[config.mk]
export PLATFORM = asap7
export DESIGN_NAME = perf_counter_mmio
export DESIGN_NICKNAME = d
export VERILOG_FILES = /design/src/rtl/perf_counter_mmio.sv
export SDC_FILE = /design/constraint.sdc
export NUM_CORES = 1
export LEC_CHECK = 0
export CAP_MARGIN = 20
export CORE_UTILIZATION = 45
export CORNER = TC
export CTS_BUF_LIST = BUFx8_ASAP7_75t_R
export DETAILED_ROUTE_END_ITERATION = 10
export DONT_BUFFER_PORTS = 1
export PLACE_DENSITY = 0.73
export SYNTH_ARGS = -nofsm -noshare
export SYNTH_HDL_FRONTEND = slang
export SYNTH_SLANG_ARGS = --single-unit
[constraint.sdc]
# times in ps, capacitances in fF
create_clock -name clk -period 337 [get_ports clk]
set_input_delay 67.4 -clock clk [delete_from_list [all_inputs] [get_ports clk]]
set_output_delay 67.4 -clock clk [all_outputs]
set_load 2 [all_outputs]
[src/rtl/perf_counter_mmio.sv]
// Memory-mapped performance counters with tear-free 16-bit reads.
// Optional build macro PERFCNT_SATURATE_EN: counters saturate instead of wrapping.
module perf_counter_mmio #(
  parameter logic [15:0] BASE_ADDR = 16'hFFE0,
  parameter int          CNT_WIDTH = 32
) (
  input  logic        clk,
  input  logic        rst_n,
  input  logic        bpredicts_inc,
  input  logic        bmispredicts_inc,
  input  logic        stalls_inc,
  input  logic        retire_inc,
  input  logic [15:0] mem_address,
  input  logic        mem_read,
  input  logic        mem_write,
  input  logic [15:0] mem_wdata,
  output logic        sel,
  output logic [15:0] mem_rdata,
  output logic        mem_resp
);

  localparam int HW = CNT_WIDTH - 16;

  typedef enum logic {S_IDLE, S_RESP} state_t;

  state_t               r_state;
  logic [CNT_WIDTH-1:0] r_cnt    [4];
  logic [HW-1:0]        r_shadow [4];
  logic [3:0]           r_ovf;
  logic [15:0]          r_rdata;
  logic                 r_resp;

  logic [3:0]  w_inc;
  logic [3:0]  w_off;
  logic [1:0]  w_idx;
  logic        w_req;
  logic        w_is_cnt;
  logic        w_hi;
  logic        w_is_stat;
  logic [3:0]  w_dec;
  logic [3:0]  w_clr;
  logic [3:0]  w_lat;
  logic [3:0]  w_max;
  logic [3:0]  w_wrap;
  logic [3:0]  w_w1c;
  logic [15:0] w_rd;
  logic        w_unused;

  assign w_inc = {retire_inc, stalls_inc,
                  bmispredicts_inc, bpredicts_inc};

  assign sel       = mem_address[15:5] == BASE_ADDR[15:5];
  assign w_off     = mem_address[4:1];
  assign w_idx     = w_off[2:1];
  assign w_hi      = w_off[0];
  assign w_is_cnt  = ~w_off[3];
  assign w_is_stat = w_off == 4'd8;
  assign w_req     = (r_state == S_IDLE) & sel
                   & (mem_read | mem_write);
  assign w_dec     = 4'b0001 << w_idx;

  assign w_clr = {4{w_req & mem_write & w_is_cnt & ~w_hi}}
               & w_dec;
  assign w_lat = {4{w_req & mem_read & w_is_cnt & ~w_hi}}
               & w_dec;
  assign w_w1c = (w_req & mem_write & w_is_stat)
               ? mem_wdata[3:0] : 4'b0000;

  always_comb begin
    for (int i = 0; i < 4; i++) begin
      w_max[i] = &r_cnt[i];
    end
  end

  // a clear on the same edge suppresses the overflow flag
  assign w_wrap = w_inc & w_max & ~w_clr;

  always_comb begin
    w_rd = '0;
    unique case (1'b1)
      w_is_cnt & ~w_hi: w_rd = r_cnt[w_idx][15:0];
      w_is_cnt & w_hi:  w_rd[HW-1:0] = r_shadow[w_idx];
      w_is_stat:        w_rd[3:0] = r_ovf;
      default:          w_rd = '0;
    endcase
  end

  always_ff @(posedge clk or negedge rst_n) begin
    if (!rst_n) begin
      for (int i = 0; i < 4; i++) begin
        r_cnt[i]    <= '0;
        r_shadow[i] <= '0;
      end
    end else begin
      for (int i = 0; i < 4; i++) begin
        if (w_clr[i]) begin
          r_cnt[i]    <= '0;
          r_shadow[i] <= '0;
        end else begin
          if (w_lat[i])
            r_shadow[i] <= r_cnt[i][CNT_WIDTH-1:16];
`ifdef PERFCNT_SATURATE_EN
          if (w_inc[i] && !w_max[i])
            r_cnt[i] <= r_cnt[i] + 1'b1;
`else
          if (w_inc[i])
            r_cnt[i] <= r_cnt[i] + 1'b1;
`endif
        end
      end
    end
  end

  always_ff @(posedge clk or negedge rst_n) begin
    if (!rst_n) begin
      r_ovf <= '0;
    end else begin
      r_ovf <= (r_ovf & ~w_w1c) | w_wrap;
    end
  end

  always_ff @(posedge clk or negedge rst_n) begin
    if (!rst_n) begin
      r_state <= S_IDLE;
      r_resp  <= 1'b0;
      r_rdata <= '0;
    end else begin
      unique case (r_state)
        S_IDLE: begin
          if (w_req) begin
            r_state <= S_RESP;
            r_resp  <= 1'b1;
            r_rdata <= mem_read ? w_rd : 16'h0000;
          end
        end
        S_RESP: begin
          r_state <= S_IDLE;
          r_resp  <= 1'b0;
          r_rdata <= '0;
        end
        default: begin
          r_state <= S_IDLE;
          r_resp  <= 1'b0;
          r_rdata <= '0;
        end
      endcase
    end
  end

  assign mem_resp  = r_resp;
  assign mem_rdata = r_rdata;

  assign w_unused = ^{mem_address[0], mem_wdata[15:4]};

endmodule

==> qor.csv, run 1 <==
metric,value,unit
reg2reg_from,r_cnt[102],
path_clk_slew,16,ps
via_per_inst,7.486,
grt_usage,9.396,%
dr_total_vias,12460,
setup_ws,11.89,ps
fp-row-count,73,
tightest_slew,234.6,ps
final_area,202.6,sq um
fin_crit,325.1,ps
syn_area,176.4,sq um
drt_wl_total,3.753,mm
hold_viol,0,
worstSetupPathType,reg -> reg,
grt_pass1_wl,5.855,mm
synth_top_cells_by_area,"DFFASRHQNx1, NOR2x1, XOR2x2",
ys_ff_latch,214,
ir_drop,5881,uV
dr.pass1.iters,4,
drv_slew,0,
place_congestion,0.6045,
ys_seq_area_share,45.98,%
dp_slack,8.372,ps
power_switching,0.6238,mW
crit_start,r_cnt[102],
finalClockSkew,5.331,ps
drive_gt1_share,27.21,%
seqPwrFrac,40.7,%
wl_per_cell,2.255,um
synth_top_area_share,45.98,%
cellPowerDensity,10110,nW/um^2
grt_max_degree,215,
synth_top_area_cell,DFFASRHQNx1,
ys_async_sr_fraction,100.0,%
arrival,390,ps
cts-root-buf,BUFx8,
regToRegSetupSlack,12,ps
htree_levels,1,
tns,0,ps
slew_headroom,26.68,%
fmax,3076,MHz
finalNonFillerCells,1664,
cp_max_fo,13,
clk_latency,84,ps
switching_share,30.47,%
cts_tree,done,
initial_core_util,45.30,%
synthCells,1215,
layout.nets,1539,
clock_sinks,214,
core,389.5,sq um
io_pins,58,
area.growth.synth_to_final,14.82,%
critical_path_required,402,ps
port_buffers,0,
post-synth-top-count-cell,DFFASRHQNx1,
antenna_cells,0,
cp-end-kind,register,
drt_iter0_markers,348,
numCtsBuffers,26,
cts_buffer_depth,3,
grt_pass1_vias,10830,
yosys-top-cells-count,"DFFASRHQNx1, NOR2x1, AND2x2",
timing.final.crit_share,96.47,%
syn_avg_cell_area,0.1452,sq um
drc,0,
pwr-share-clk,30.2,%
yosysWarnings,1,
die_w,21.80,um
placed_cells,1609,
power.internal,1.424,mW
dieArea,475.3,sq um
die_h,21.80,um
worst_r2r_endpoint,r_cnt[125],
status,"finished, final reports clean",
r2r_cells,6,
antenna_left,0,
grt_setup_unrepaired,no,
setup_viol,0,
synth_cell_type_count,29,
yosys_most_used_dff,DFFASRHQNx1,
dp_hpwl,2.695,mm
drv_cap,0,
hold_path_class,in -> async,
overflow,0,
nFillCells,1933,
leakage,141.5,nW
startpoint_type,register,
pwr-share-comb,29.1,%
holdWs,7.128,ps
placed_area,194.6,sq um
power groups by stage:
stage | clock network, mW | logic (mW) | registers (mW)
3_3_place_gp | 0 | 0.563 | 0.845
4_1_cts | 0.623 | 0.588 | 0.833
5_1_grt | 0.648 | 0.620 | 0.839
6_report | 0.618 | 0.596 | 0.833
2_1_floorplan | 0 | 0.392 | 0.884
3_5_place_dp | 0 | 0.571 | 0.846
layout by cell type, fill, tap and decap left out, types with 65 or more instances in the layout:
cell,synthesis,layout
NOR2x1,130,130
INVx1,74,77
NAND2x1,80,80
BUFx3,3,97
AND2x2,91,91
OR4x1,66,65
DFFASRHQNx1,214,214
OR3x1,67,67
AO21x1,89,89
TIEHIx1,1,214
worst max-delay path, cell delays in order (launching register included):
cell         delay [ps]
DFFASRHQNx1          63
OR4x1                41
OR5x1                60
BUFx3                35
OR5x1                52
XOR2x2               35
AND2x2               19
flip-flops by register name (all words and copies together), names as in the netlist:
| register | count |
|---|---|
| mem_rdata | 16 |
| mem_resp | 1 |
| r_state | 1 |
| r_shadow | 64 |
| r_cnt | 128 |
| r_ovf | 4 |
through the flow:
| step | utilization (%) | power (mW) |
|---|---|---|
| final | 52.01 | 2.048 |
| after global routing | 52.01 | 2.108 |
| after CTS | 51.76 | 2.044 |
| after detailed placement | 49.96 | 1.417 |
| after global placement | 49.96 | 1.408 |
| after floorplan | - | 1.276 |
per-layer routing:
layer  global-route usage [%]  routed length (um)
M3                      18.38                1803
M2                      23.98                1407
M5                      2.111                  99
M6                          0                   0
M7                          0                   0
M4                      1.649                 442
repair_timing:
action                                 CTS  global route
hold buffers                             5             1
endpoints found under the hold margin  218            34
setup endpoints to repair                0             2
setup buffers                            0             0
worst max path at each step:
stage | to | slack, ps | cells after the start
after floorplan | r_cnt[90] | -13 | 8
after CTS | r_cnt[57] | 5 | 5
after detailed placement | r_ovf[2] | 8 | 5
after global placement | r_cnt[57] | 9 | 5
final | r_cnt[125] | 12 | 6
after global routing | r_cnt[119] | 6 | 6
cells by family after synthesis:
family                 Yosys count  synth area share (%)
AND/OR/NAND/NOR                567                 29.52
AO/OA/AOI/OAI                  214                 12.96
other                            1               0.02479
flip-flops                     214                 45.98
XOR/XNOR                        74                 6.726
buffers and inverters          145                 4.793
layout make-up:
type,count,area [sq um],share of cell area (%)
clock buffer,33,5.774,2.850
timing repair buffer,114,11.21,5.534
tie,214,9.360,4.620
multi-input combinational,855,86.84,42.86
clock inverter,14,0.8019,0.3958
inverter,74,3.237,1.598
tap,146,4.257,2.101
sequential,214,81.12,40.04
No activity file was read; power rests on OpenSTA's default activity.
==> run 2: changes to the inputs <==
--- a/config.mk
+++ b/config.mk
@@ -12,6 +12,7 @@
 export DETAILED_ROUTE_END_ITERATION = 10
 export DONT_BUFFER_PORTS = 1
 export PLACE_DENSITY = 0.73
+export RECOVER_POWER = 100
 export SYNTH_ARGS = -nofsm -noshare
 export SYNTH_HDL_FRONTEND = slang
 export SYNTH_SLANG_ARGS = --single-unit
==> run 2 against run 1 <==
Via count is 0.17% lower. Cell area is 0.71% lower. Highest routed layer unchanged. Hold slack gained 1.1 ps. Critical path type is now in -> reg. Largest power group unchanged. Critical endpoint is now r_shadow[23]. Combinational power down 0.8%. Total power shrank 0.25%. The flow now finishes with violations (slew limit, setup timing).
==> qor.csv, run 2 (synthesis gave the netlist of run 1 again) <==
metric,value,unit
pwr-share-clk,30.2,%
hold_viol,0,
cts_setup_buffers,0,
numCtsBuffers,26,
grt_pass1_wl,5.855,mm
placed_cells,1609,
drive_gt1_share,27.21,%
startpoint_type,input pin,
min-delay-start,stalls_inc,
drt_wl_total,3.753,mm
ir_drop,5877,uV
final_area,201.2,sq um
switching_share,30.52,%
cellPowerDensity,10150,nW/um^2
drc,0,
grt_setup_unrepaired,no,
antenna_cells,0,
antenna_left,0,
tns,-18.77,ps
htree_levels,1,
hold_path_class,in -> reg,
overflow,0,
clk_latency,84,ps
drv_cap,0,
power_switching,0.6233,mW
layout_common_cells,"DFFASRHQNx1, TIEHIx1, NOR2x1, AND2x2, AO21x1",
r2r_cells,6,
cp-end-kind,register,
hold_depth,3,
pwr-share-comb,28.9,%
dp_slack,8.372,ps
dr.pass1.iters,4,
reg2reg_from,r_cnt[101],
fp-row-count,73,
top_register,r_cnt,
regArea,81.12,sq um
grt_pass1_vias,10830,
dr_total_vias,12440,
worstSetupPathType,in -> reg,
cp_max_fo,110,
area.growth.synth_to_final,14.01,%
multi_input_area,86.84,sq um
worst_r2r_endpoint,r_cnt[109],
tightest_slew,361.3,ps
critical_path_required,411,ps
hold_path_end,r_cnt[33],
slew_headroom,-12.90,%
arrival,416,ps
io_pins,58,
status,"finished, violations left",
setup_ws,-4.269,ps
power.internal,1.419,mW
finalNonFillerCells,1664,
leakage,137.6,nW
fmax,2930,MHz
initial_core_util,45.30,%
wl_per_cell,2.255,um
layout.nets,1539,
die_h,21.80,um
setup_viol,10,
drt_iter0_markers,316,
final_util,51.64,%
cts-root-buf,BUFx8,
die_w,21.80,um
core,389.5,sq um
seqPwrFrac,40.8,%
via_per_inst,7.473,
cts_tree,done,
finalClockSkew,5.540,ps
nFillCells,1947,
port_buffers,0,
largest_register_ff_count,128,
fin_crit,341.3,ps
drv_slew,53,
path_clk_slew,15,ps
power.total,2.042,mW
cts_buffer_depth,3,
timing.final.crit_share,101.3,%
dieArea,475.3,sq um
dp_hpwl,2.695,mm
regToRegSetupSlack,11,ps
holdWs,8.251,ps
placed_area,194.6,sq um
violations,"slew limit, setup timing",
grt_usage,9.396,%
place_congestion,0.6045,
clock_sinks,214,
grt_max_degree,215,
-- run 2: cell types whose count changed in the layout (fill, tap and decap cells not counted) --
cell    delta
BUFx2     +28
BUFx3     -21
BUFx6f     -4
BUFx24     -2
BUFx8      -1
-- run 2: timing repair --
| action | CTS | global route |
|---|---|---|
| hold buffers | 5 | 1 |
| hold endpoints to repair | 218 | 34 |
| setup endpoints to repair | 0 | 2 |
-- run 2: layer usage --
| metal | global-route usage [%] | wire (um) | part of all wire, % | up-vias |
|---|---|---|---|---|
| M7 | 0 | 0 | 0 | - |
| M6 | 0 | 0 | 0 | 0 |
| M5 | 2.111 | 100 | 2.7 | 0 |
| M4 | 1.649 | 449 | 12 | 63 |
| M3 | 18.38 | 1800 | 48 | 866 |
| M2 | 23.98 | 1403 | 37 | 6950 |
| M1 | - | - | - | 4556 |
-- run 2: power by group through the flow --
stage	sequential, mW	combinational, mW	clock (mW)
2_1_floorplan	0.884	0.392	0
3_3_place_gp	0.845	0.563	0
3_5_place_dp	0.846	0.571	0
4_1_cts	0.833	0.588	0.623
5_1_grt	0.840	0.614	0.648
6_report	0.834	0.591	0.617
-- run 2: area by class of cell --
cell class	count	area share (%)
multi-input cells	855	43.17
tie cells	214	4.653
well taps	146	2.116
clock inverters	14	0.3986
clock buffers	33	2.870
inverters	74	1.609
repair buffers	114	4.863
flip-flops and latches	214	40.32
-- run 2: worst max-delay path, cell delays in order --
cell    delay (ps)
INVx1           86
AND2x2          43
AND3x1          34
BUFx2           62
NOR2x1          24
AO21x1          27
-- run 2: worst max path at each step --
stage	slack (ps)	startpoint	end	cells after the start
final	-4	mem_address[2]	r_shadow[23]	6
after global routing	3	r_cnt[102]	r_cnt[105]	6
after detailed placement	8	r_cnt[42]	r_ovf[2]	5
after CTS	5	r_cnt[42]	r_cnt[57]	5
after global placement	9	r_cnt[42]	r_cnt[57]	5
after floorplan	-13	r_cnt[64]	r_cnt[90]	8
